<file path="src/rtl/microop_sequencer_pkg.sv">
// microop_sequencer_pkg: microcode field positions, encodings and widths for the sequencer
package microop_sequencer_pkg;
  localparam int OPCODE_WIDTH = 6;
  localparam int COUNT_WIDTH = 5;
  localparam int IN_PLANE_LSB = 12;
  localparam int IN_PLANE_W = 3;
  localparam int MISC_LSB = 15;
  localparam int OPCODE_SEL_LSB = 22;
  localparam logic [IN_PLANE_W-1:0] IN_OPCODE = 3'd6;
  localparam logic MISC_RESET_MICROOP_COUNTER = 1'b1;
  localparam logic OPCODE_SEL_OPCODE_FROM_OPWORD = 1'b0;
  localparam logic OPCODE_SEL_OPCODE_FROM_BUS = 1'b1;
  localparam logic [OPCODE_WIDTH-1:0] OP_RESET = 6'd0;
  localparam logic [OPCODE_WIDTH-1:0] OP_FETCH = 6'd1;
endpackage

</file>
<file path="src/rtl/microop_counter.sv">
// microop_counter: micro-op step counter with sync clear, enable and terminal-count flag
module microop_counter
  import microop_sequencer_pkg::*;
#(
  parameter int W = COUNT_WIDTH
) (
  input  logic         clk,
  input  logic         rst,
  input  logic         clr,
  input  logic         en,
  output logic [W-1:0] count,
  output logic         tc
);
  always_ff @(posedge clk or posedge rst)
    if (rst) count <= '0;
    else if (clr) count <= '0;
    else if (en) count <= count + W'(1);
  assign tc = &count;
endmodule

</file>
<file path="src/rtl/microop_sequencer.sv">
// microop_sequencer: opcode register + micro-op counter driving the microcode address; MICROOP_WATCHDOG_EN adds the counter-wrap watchdog
module microop_sequencer
  import microop_sequencer_pkg::*;
#(
  parameter int OPCODE_W = OPCODE_WIDTH,
  parameter int COUNT_W = COUNT_WIDTH,
  parameter logic [OPCODE_W-1:0] OP_RESET_V = OP_RESET
) (
  input  logic                        clk,
  input  logic                        rst,
  input  logic                        n_booted,
  input  logic                        stall,
  input  logic [31:0]                 ucode,
  input  logic [31:0]                 bus,
  input  logic [31:0]                 opword,
  output logic [OPCODE_W+COUNT_W-1:0] addr,
  output logic [OPCODE_W-1:0]         opcode,
  output logic [COUNT_W-1:0]          microop_count,
  output logic                        insn_retire,
  output logic                        fault
);
  logic run, ld, rst_cnt, tc, trip;
  logic [OPCODE_W-1:0] opcode_src;
  assign run = !n_booted && !stall;
  assign ld = ucode[IN_PLANE_LSB +: IN_PLANE_W] == IN_OPCODE;
  assign rst_cnt = ucode[MISC_LSB] == MISC_RESET_MICROOP_COUNTER;
  assign opcode_src = ucode[OPCODE_SEL_LSB] == OPCODE_SEL_OPCODE_FROM_BUS ? bus[OPCODE_W-1:0] : opword[31 -: OPCODE_W];
  logic unused_bits;
  assign unused_bits = ^{ucode[31:OPCODE_SEL_LSB+1], ucode[OPCODE_SEL_LSB-1:MISC_LSB+1], ucode[IN_PLANE_LSB-1:0],
                         bus[31:OPCODE_W], opword[31-OPCODE_W:0], tc};
`ifdef MICROOP_WATCHDOG_EN
  // Only a running step can trip: stalls and boot hold never advance the counter.
  assign trip = run && tc && !rst_cnt;
  always_ff @(posedge clk or posedge rst)
    if (rst) fault <= 1'b0;
    else if (trip) fault <= 1'b1;
`else
  assign trip = 1'b0;
  assign fault = 1'b0;
`endif
  microop_counter #(.W(COUNT_W)) u_counter (
    .clk  (clk),
    .rst  (rst),
    .clr  (n_booted || (run && (rst_cnt || trip))),
    .en   (run),
    .count(microop_count),
    .tc   (tc)
  );
  always_ff @(posedge clk or posedge rst)
    if (rst) begin
      opcode <= OP_RESET_V;
      insn_retire <= 1'b0;
    end else begin
      opcode <= n_booted ? OP_RESET_V : !run ? opcode : trip ? OP_RESET_V : ld ? opcode_src : opcode;
      insn_retire <= run && ld && rst_cnt && !trip;
    end
  assign addr = {opcode, microop_count};
endmodule

</file>
<file path="config.mk">
export PLATFORM = asap7
export DESIGN_NAME = microop_sequencer
export DESIGN_NICKNAME = d
export VERILOG_FILES = /design/src/rtl/microop_sequencer_pkg.sv /design/src/rtl/microop_counter.sv /design/src/rtl/microop_sequencer.sv
export SDC_FILE = /design/constraint.sdc
export NUM_CORES = 1
export LEC_CHECK = 0
export BUFFER_PORTS_ARGS = -buffer_cell BUFx2_ASAP7_75t_R
export CAP_MARGIN = 30
export CORE_ASPECT_RATIO = 0.6
export CORE_UTILIZATION = 30
export CORNER = TC
export CTS_BUF_LIST = BUFx16f_ASAP7_75t_R
export DETAILED_ROUTE_END_ITERATION = 8
export GPL_TIMING_DRIVEN = 0
export HOLD_SLACK_MARGIN = 10.0
export PLACE_DENSITY = 0.8
export SETUP_SLACK_MARGIN = 40.0
export SKIP_CTS_REPAIR_TIMING = 1
export SYNTH_ARGS = -nofsm -noshare
export SYNTH_HDL_FRONTEND = slang
export SYNTH_SLANG_ARGS = --single-unit
</file>
<file path="constraint.sdc">
# times in ps, capacitances in fF
create_clock -name clk -period 191 [get_ports clk]
set_input_delay 28.65 -clock clk [delete_from_list [all_inputs] [get_ports clk]]
set_output_delay 28.65 -clock clk [all_outputs]
set_load 5 [all_outputs]
</file>
==> impl_results.md, run 1 <==
- Avg WL per Cell: ~1.4 um
- Cell count after synthesis: 98
- Post-layout nets: 264
- Post-Layout Cell Count: 196
- ANT nets after route: 0
- Via-to-Cell Ratio: a little over 5
- Top Family by Delay on Critical Path: simple AND/OR/NAND/NOR gates
- Worst-margin pin slew: 101 ps
- I/O Buffers: 42
- Critical path endpoint category: flop
- Top Ports: 124
- Final setup fails: 7
- Core Util, Final: 54.7%
- Chip width: approximately 10 um
- TritonRoute pass-1 iters: 2
- Pre-CTS setup slack: -26.3 ps
- Fillcell total: 205
- Synthesized area: roughly 12 um^2
- Max rail drop VDD: between 5 and 6 mV
- Number of diodes: 0
- Static leakage: about 23 nW
- Num CTS Buffers: 3
- Post-DP Area: approximately 17 um^2
- Synth top area share: 38.9%
- Synthesized area per cell: between 0.1 and 0.15 um^2
- Slowest-stage cell, CP: DFFASRHQNx1
- Final hold slack: roughly 17 ps
- WP data required: 219 ps
- F_max: roughly 4600 MHz
- Gr ovfl total: 0
- Worst path cell trace: OR3x1, OR3x1, XNOR2x1, OA211x2
- Max-Cap Viols: 0
- Via count: 1,016
- Vias in the first global route: 997
- Setup TNS Final: -82.6 ps
- Critical Path AT: 244 ps
- Remaining DRCs: 0
- Pwr Total: 233 uW
- RSZ-0062 raised after global routing: yes
- Std-Cell Rows: 17
- Placer Congestion: 0.515
- Share of post-route cells with drive strength above 1: around three fifths
- Register area share after synthesis: 38.9%
- Yosys cell types: 24
- Most common cell on crit path: OR3x1
- DRT iter0 DRCs: 2
- H-tree levels: 1
- Worst-path clk slew: roughly 8 ps
- Synth area leaders: DFFASRHQNx1 39%, OA21x2 8.7%, INVx1 8.2%
- Power density cells: 11,600 nW/um^2
- Hold WC Path Type: input pin to asynchronous set/reset pin
- Fin crit share: 113%
- Critical path launch point type: flop
- Final max-slew violation count: 0
- Critical Path Fanout Max: 5
- Post-synth top area cell: DFFASRHQNx1
- Largest stage delay, worst path: approximately 73 ps
- Final hold vios: 0
- First-pass GRT wire length: 414 um
- Final worst setup slack: -25.0 ps
- Layout area overhead: 71.5%
- Worst slew margin: 68.3%
- CP Class: flop to flop
- DIE AREA: 68.8 um^2
- Root buffer cell: BUFx16f
- TritonCTS clock tree: done
- Placed Cells: 185
- HPWL Detailed: 207 um
- Clk Latency, worst-skew pair: 34 ps
- CTS Buffer Depth: 2
- Post-route cell area: 20.1 um^2
- Clk_skew: ~0.62 ps
- #FFs+latches synth: 12
- Total GRT Usage: slightly below 5%
- Fin crit period: 216 ps
- Synth Warn #: 1
- Routed WL: 268 um
- Die height: 6.84 um
- Largest net degree at the start of global routing: 13
- Initial Util: 31.9%
- Clock sinks: 12
- Core Region: 36.7 um^2
- Failing checks: negative setup slack
- Status: finished with violations
- Buffers plus inverters on the worst setup path: 0
## layer usage
layer  global-route usage, %  vias up  routed length, um
M7                         0        -                  0
M6                         0        0                  0
M5                      3.30        0                 23
M4                      3.24       29                 34
M3                      8.38       63                117
M2                      9.52      513                 92
M1                         -      411                  -
## cells in the mapped netlist
cell type / instances
AOI211x1: 1
INVx2: 1
AOI21x1: 1
NAND2x1: 8
AND5x2: 1
AND4x1: 1
DFFASRHQNx1: 12
AO21x1: 1
AND2x2: 2
TIELOx1: 1
BUFx2: 13
BUFx6f: 1
NOR2x1: 3
INVx1: 22
XNOR2x1: 1
OR5x1: 1
OAI21x1: 5
OA211x2: 2
OR3x1: 7
AND3x1: 1
OA21x2: 10
OR4x2: 1
OR4x1: 1
TIEHIx1: 1
## power breakdown
group,internal [mW],switching [mW]
sequential,0.0440,0.00136
clock,0.108,0.0321
combinational,0.0236,0.0239
total,0.176,0.0574
## sequential cells by signal (all words and copies together) (netlist names)
name             cells
opcode               6
u_counter.count      5
insn_retire          1
## layout make-up
cell class,instances,area (um^2),share of cell area (%)
repair buffers,50,5.23,26.1
multi-input cells,47,5.02,25.0
flip-flops and latches,12,4.55,22.7
plain buffers,14,1.47,7.33
inverters,23,1.28,6.39
well taps,34,0.991,4.94
clock buffers,3,0.962,4.79
tie cells,13,0.569,2.83
## final timing paths
check / to / depth (start not counted) / from / slack [ps]
setup / recovery: u_counter.count[4] / 4 / u_counter.count[0] / -25
hold / removal: opcode[0] / 2 / rst / 17
setup reg to reg: u_counter.count[4] / 4 / u_counter.count[0] / -25
hold reg to reg: opcode[1] / 2 / opcode[1] / 72
max in group asynchronous: u_counter.count[2] / 2 / rst / 153
min in group clk: opcode[4] / 3 / n_booted / 20
## placed cells by master (no fill, tap or decap), types with 2 or more instances in the layout
cell type,n
BUFx2,24
BUFx6f,22
BUFx3,17
DFFASRHQNx1,12
TIEHIx1,12
INVx1,11
OA21x2,10
INVx2,8
NAND2x1,7
OR3x1,7
OAI21x1,5
NOR2x1,3
BUFx16f,3
INVx3,2
OA211x2,2
AND2x2,2
## worst reg2reg max path, stage by stage, from the launching register on
cell	delay, ps
DFFASRHQNx1	73
OR3x1	44
OR3x1	35
XNOR2x1	22
OA211x2	35
## cell families after synthesis
family / Yosys count / synth area share (%)
flops: 12 / 38.9
other cells: 2 / 0.747
compound gates: 20 / 18.9
buf+inv: 37 / 18.1
xor+xnor: 1 / 1.49
simple gates: 26 / 21.9
(Power assumes the default switching activity.)
==> run 2, diff against run 1 <==
--- a/config.mk
+++ b/config.mk
@@ -11,6 +11,7 @@
 export CORE_UTILIZATION = 30
 export CORNER = TC
 export CTS_BUF_LIST = BUFx16f_ASAP7_75t_R
+export CTS_CLUSTER_SIZE = 25
 export DETAILED_ROUTE_END_ITERATION = 8
 export GPL_TIMING_DRIVEN = 0
 export HOLD_SLACK_MARGIN = 10.0
==> constraint.sdc (replaced) <==
# times in ps, capacitances in fF
create_clock -name clk -period 191 [get_ports clk]
set_input_delay 47.75 -clock clk [delete_from_list [all_inputs] [get_ports clk]]
set_output_delay 47.75 -clock clk [all_outputs]
set_load 5 [all_outputs]
==> run 2 against run 1 <==
- the flow still finishes with violations (negative setup slack)
- global-route usage shrank 0.094 points
- wire length grew 1.5%
- combinational power shrank 2%
- clock-buffer cell count is the same
- worst hold slack gained 9.3 ps
- via count grew 2.4%
- critical path depth shrank 1
- first-iteration DRC count grew to 9.0 times the previous value
- setup slack lost 0.73 ps
- core utilization grew 0.99 points
- total power shrank 0.92%
- non-clock buffer count grew 1
==> impl_results.md, run 2 (synthesis gave the netlist of run 1 again) <==
- Status: finished with violations
- Failing checks: negative setup slack
- Via-to-Cell Ratio: 5.28
- Pre-CTS setup slack: -26.5 ps
- Share of post-route cells with drive strength above 1: roughly three fifths
- Post-layout nets: ~270
- Post-DP Area: 17.0 um^2
- F_max: 4610 MHz
- Worst-path clk slew: 8 ps
- Most flops, register: opcode
- Gr ovfl total: 0
- Power density cells: 11,300 nW/um^2
- Max reg flops: 6
- Max rail drop VDD: 4.33 mV
- CTS Buffer Depth: 2
- Static leakage: 24.8 nW
- Final worst setup slack: -25.8 ps
- Post-route cell area: roughly 20 um^2
- DRT iter0 DRCs: 18
- Clk Latency, worst-skew pair: approximately 35 ps
- Via count: 1,040
- Final setup fails: 16
- Max-Cap Viols: 0
- Clock sinks: 12
- First-pass GRT wire length: between 300 and 400 um
- CP Class: flop to output port
- Total GRT Usage: 4.80%
- Placer Congestion: 0.540
- Commonest non-fill, non-tap cell in the layout: BUFx6f
- Avg WL per Cell: 1.38 um
- Number of diodes: 0
- Worst-margin pin slew: 100 ps
- Critical Path Fanout Max: 4
- FF-to-FF path depth: 5
- WP data required: about 140 ps
- Biggest registers after layout: opcode (6), u_counter.count (5), insn_retire (1)
- Layout area overhead: 74.6%
- Vias in the first global route: 965
- Remaining DRCs: 0
- Clk_skew: 1.05 ps
- Worst slew margin: 68.7%
- Root buffer cell: BUFx16f
- ANT nets after route: 0
- Commonest non-fill, non-tap cells in the layout: 27 x BUFx6f, 22 x BUFx2, 14 x BUFx3, 12 x DFFASRHQNx1, 12 x TIEHIx1
- Final hold vios: 0
- TritonRoute pass-1 iters: 3
- Top Ports: ~120
- Num CTS Buffers: 3
- Largest net degree at the start of global routing: 13
- RSZ-0062 raised after global routing: yes
- HPWL Detailed: 214 um
- Core Region: roughly 37 um^2
- DIE AREA: 68.8 um^2
- Final max-slew violation count: 0
- I/O Buffers: 42
- Fin crit period: ~220 ps
- Fin crit share: 113%
- Initial Util: 31.9%
- Setup crit start: u_counter.count[0]
- Critical Path AT: 169 ps
- Hold WC Path Type: input pin to flop
- Hold path cells: 2
- Critical path launch point type: flop
- H-tree levels: 1
- Std-Cell Rows: 17
- TritonCTS clock tree: done
- Pwr Total: 231 uW
- Die height: around 6.8 um
- Routed WL: 272 um
- HP Start: n_booted
- Critical path endpoint category: output port
- Reg-to-reg startpoint: u_counter.count[0]
- Chip width: 10.1 um
==> run 2: changes by cell type in the layout (fill, tap and decap cells not counted), sizes merged <==
cell  delta
BUF      +1
==> run 2: worst paths after layout <==
path | endpoint | slack, ps
max in group asynchronous | u_counter.count[2] | 135
min in group asynchronous | opcode[2] | 36
setup reg to reg | u_counter.count[4] | -25
hold reg to reg | opcode[5] | 72
setup / recovery | microop_count[0] | -26
hold / removal | u_counter.count[3] | 27
==> run 2: layout make-up <==
type                       count  area, um^2
clock buffer                   3       0.962
tap                           34       0.991
inverter                      23        1.27
sequential                    12        4.55
timing repair buffer          51        5.38
fill                         190        16.2
buffer                        14        1.76
tie                           13       0.569
multi-input combinational     47        4.96
==> run 2: metal layers <==
metal  vias up  wire [um]  GRT usage (%)
M1         414          -              -
M2         525         97           9.23
M3          67        120           7.83
M4          34         22           2.58
M5           0         32           4.58
M6           0          0              0
M7           -          0              0
==> run 2: per-stage QoR <==
step | setup TNS [ps] | cells | utilization (%) | hold slack [ps]
2_1_floorplan | -35.0 | 109 | - | 51.4
3_3_place_gp | -177 | 185 | 46.4 | 62.4
3_5_place_dp | -175 | 185 | 46.4 | 62.4
4_1_cts | -333 | 188 | 49.0 | 24.7
5_1_grt | -248 | 197 | 55.7 | 25.3
6_report | -182 | 197 | 55.7 | 26.6
==> run 2: worst max-delay path: stages, from the launching register on <==
cell         delay, ps
DFFASRHQNx1         60
INVx1               24
BUFx2               23
BUFx2               26
==> run 2: report_power, final <==
part	switching, mW	internal (mW)	leakage [nW]
clock	0.0313	0.108	1.53
sequential	0.00108	0.0440	1.71
combinational	0.0238	0.0227	21.5
==> run 3, diff against run 2 <==
--- a/config.mk
+++ b/config.mk
@@ -5,19 +5,24 @@
 export SDC_FILE = /design/constraint.sdc
 export NUM_CORES = 1
 export LEC_CHECK = 0
+export ABC_CLOCK_PERIOD_IN_PS = 191
 export BUFFER_PORTS_ARGS = -buffer_cell BUFx2_ASAP7_75t_R
 export CAP_MARGIN = 30
+export CELL_PAD_IN_SITES_DETAIL_PLACEMENT = 0
+export CELL_PAD_IN_SITES_GLOBAL_PLACEMENT = 1
 export CORE_ASPECT_RATIO = 0.6
-export CORE_UTILIZATION = 30
+export CORE_UTILIZATION = 20
 export CORNER = TC
 export CTS_BUF_LIST = BUFx16f_ASAP7_75t_R
 export CTS_CLUSTER_SIZE = 25
 export DETAILED_ROUTE_END_ITERATION = 8
 export GPL_TIMING_DRIVEN = 0
 export HOLD_SLACK_MARGIN = 10.0
-export PLACE_DENSITY = 0.8
+export PLACE_DENSITY = 0.78
 export SETUP_SLACK_MARGIN = 40.0
 export SKIP_CTS_REPAIR_TIMING = 1
 export SYNTH_ARGS = -nofsm -noshare
 export SYNTH_HDL_FRONTEND = slang
+export SYNTH_HIERARCHICAL = 1
+export SYNTH_MINIMUM_KEEP_SIZE = 0
 export SYNTH_SLANG_ARGS = --single-unit
==> run 3 against run 2 <==
- the run still ends with negative setup slack unresolved
- combinational power grew 23%
- critical path type unchanged
- critical path depth unchanged
- largest cell class unchanged
- sequential power is essentially flat
==> impl_results.md, run 3 <==
- Post-route cell area: 23.2 um^2
- Die height: ~8.2 um
- Static leakage: 29.3 nW
- Max reg flops: 6
- Cell count after synthesis: 100
- Worst slew margin: 77.5%
- Clock sinks: 12
- Avg WL per Cell: 1.36 um
- DIE AREA: 100 um^2
- Post-DP Area: around 18 um^2
- Layout area overhead: 82.3%
- Power density cells: 10,700 nW/um^2
- TritonCTS clock tree: done
- Largest net degree at the start of global routing: 9
- TritonRoute pass-1 iters: 4
- Worst-margin pin slew: 72.0 ps
- Top Ports: 124
- Critical Path Fanout Max: 4
- Power share of the clock group: between 50 and 60%
- Fin crit period: 211 ps
- Chip width: 12.3 um
- Share of post-route cells with drive strength above 1: 68.0%
- DRT iter0 DRCs: 11
- Clk Latency, worst-skew pair: 35 ps
- Reg-to-reg startpoint: u_counter/count[0]
- Num CTS Buffers: 3
- Largest stage delay, worst path: slightly below 70 ps
- Critical Path AT: about 160 ps
- Fin crit share: 111%
- Int Pwr: about 190 uW
- Sequential share of power: 18.2%
- Synth Warn #: 33
- CTS Buffer Depth: 2
- Most flops, register: opcode
- Comb power frac: 23.1%
- Failing checks: negative setup slack
- Std-Cell Rows: 22
- Status: finished with violations
- Remaining DRCs: 0
- Vias in the first global route: 946
- Slowest-stage cell, CP: DFFASRHQNx1
- CP Class: flop to output port
- Commonest non-fill, non-tap cells in the layout: 33 x BUFx6f, 20 x BUFx3, 19 x BUFx2
- Final worst setup slack: -20.1 ps
- Initial Util: 20.8%
- Gr ovfl total: 0
- RSZ-0062 raised after global routing: yes
- Via-to-Cell Ratio: between 4 and 5
- Critical path endpoint category: output port
- Synthesized area: 12.7 um^2
- Total GRT Usage: 3.44%
- Core Util, Final: 38.0%
- Max rail drop VDD: 4.67 mV
- Final hold vios: 0
- Routed WL: 298 um
- Final max-slew violation count: 0
- FF-to-FF path depth: 4
- Placer Congestion: 0.509
- Core Region: 60.9 um^2
- Synthesized area per cell: 0.127 um^2
- Via count: 1,077
- Reg-to-Reg End: u_counter/count[4]
- Hold WC Path Type: input pin to asynchronous set/reset pin
- I/O Buffers: 41
- Number of diodes: 0
- First-pass GRT wire length: roughly 440 um
- Commonest non-fill, non-tap cell in the layout: BUFx6f
- WP data required: about 140 ps
- HPWL Detailed: 237 um
- Most common cell on crit path: BUFx6f
- Switching Share: around 25%
- Worst-path clk slew: ~8.5 ps
- Setup slack, reg-to-reg: -17 ps
- Final hold slack: 22.7 ps
- ANT nets after route: 0
- Sw power: 62.9 uW
- F_max: ~4700 MHz
- Worst path cell trace: INVx2, BUFx6f, BUFx6f
- Final setup fails: 14
- Biggest registers after layout: opcode (6), u_counter/count (5), insn_retire (1)
- H-tree levels: 1
- Post-layout nets: 276
- Clk_skew: just under 0.2 ps
- Root buffer cell: BUFx16f
- Critical path launch point type: flop
- Max-Cap Viols: 0
==> run 3: cell types whose count changed in the layout (fill, tap and decap cells not counted), sizes merged, moves of 2 or more <==
cell	before	now
BUF	68	79
AND2	2	8
OA31	0	6
AND3	1	3
OA21	10	0
NOR2	3	7
INV	23	21
OR3	7	1
AO21	1	15
OAI21	5	1
NAND2	8	2
==> run 3: cell type report <==
cell class | instances | area, um^2
multi-input cells | 50 | 5.74
tie cells | 13 | 0.569
clock buffers | 3 | 0.962
clock inverters | 1 | 0.0583
plain buffers | 15 | 2.27
repair buffers | 61 | 6.58
inverters | 20 | 1.14
fillers | 298 | 37.8
flip-flops and latches | 12 | 4.55
well taps | 44 | 1.28
==> run 3: per-layer routing <==
| metal | global-route usage, % | routed length [um] | vias to the layer above |
|---|---|---|---|
| M2 | 8.07 | 125 | 536 |
| M1 | - | - | 440 |
| M4 | 1.96 | 34 | 26 |
| M6 | 0 | 0 | 0 |
| M7 | 0 | 0 | - |
| M3 | 5.53 | 126 | 75 |
| M5 | 1.52 | 12 | 0 |
==> run 3: worst max-delay path by stage <==
stage,startpoint,end,slack (ps),depth (start not counted)
after floorplan,n_booted,opcode[0],-12,6
after global placement,stall,opcode[0],-21,6
after detailed placement,stall,opcode[0],-22,6
after CTS,u_counter/count[0],addr[0],-36,3
after global routing,u_counter/count[0],addr[0],-24,3
final,u_counter/count[2],addr[2],-20,3
==> run 3: power groups by stage <==
stage / registers [mW] / clock network (mW) / logic [mW]
after floorplan: 0.0461 / 0 / 0.0326
after global placement: 0.0463 / 0 / 0.0448
after detailed placement: 0.0464 / 0 / 0.0450
after CTS: 0.0457 / 0.146 / 0.0450
after global routing: 0.0453 / 0.149 / 0.0597
final: 0.0452 / 0.146 / 0.0573
==> run 3: per-stage QoR <==
| stage | setup TNS [ps] | instances | power, mW | setup slack, ps |
|---|---|---|---|---|
| 5_1_grt | -205 | 219 | 0.254 | -24.0 |
| 3_3_place_gp | -156 | 195 | 0.0912 | -21.3 |
| 3_5_place_dp | -167 | 195 | 0.0913 | -22.2 |
| 2_1_floorplan | -78.0 | 110 | 0.0787 | -11.7 |
| 6_report | -152 | 219 | 0.248 | -20.1 |
| 4_1_cts | -343 | 199 | 0.237 | -36.3 |
==> run 3: critical path, delay by kind of cell, from the launching register on <==
kind | cells | cell delay (ps)
DFF | 1 | 69
buffers and inverters | 3 | 59
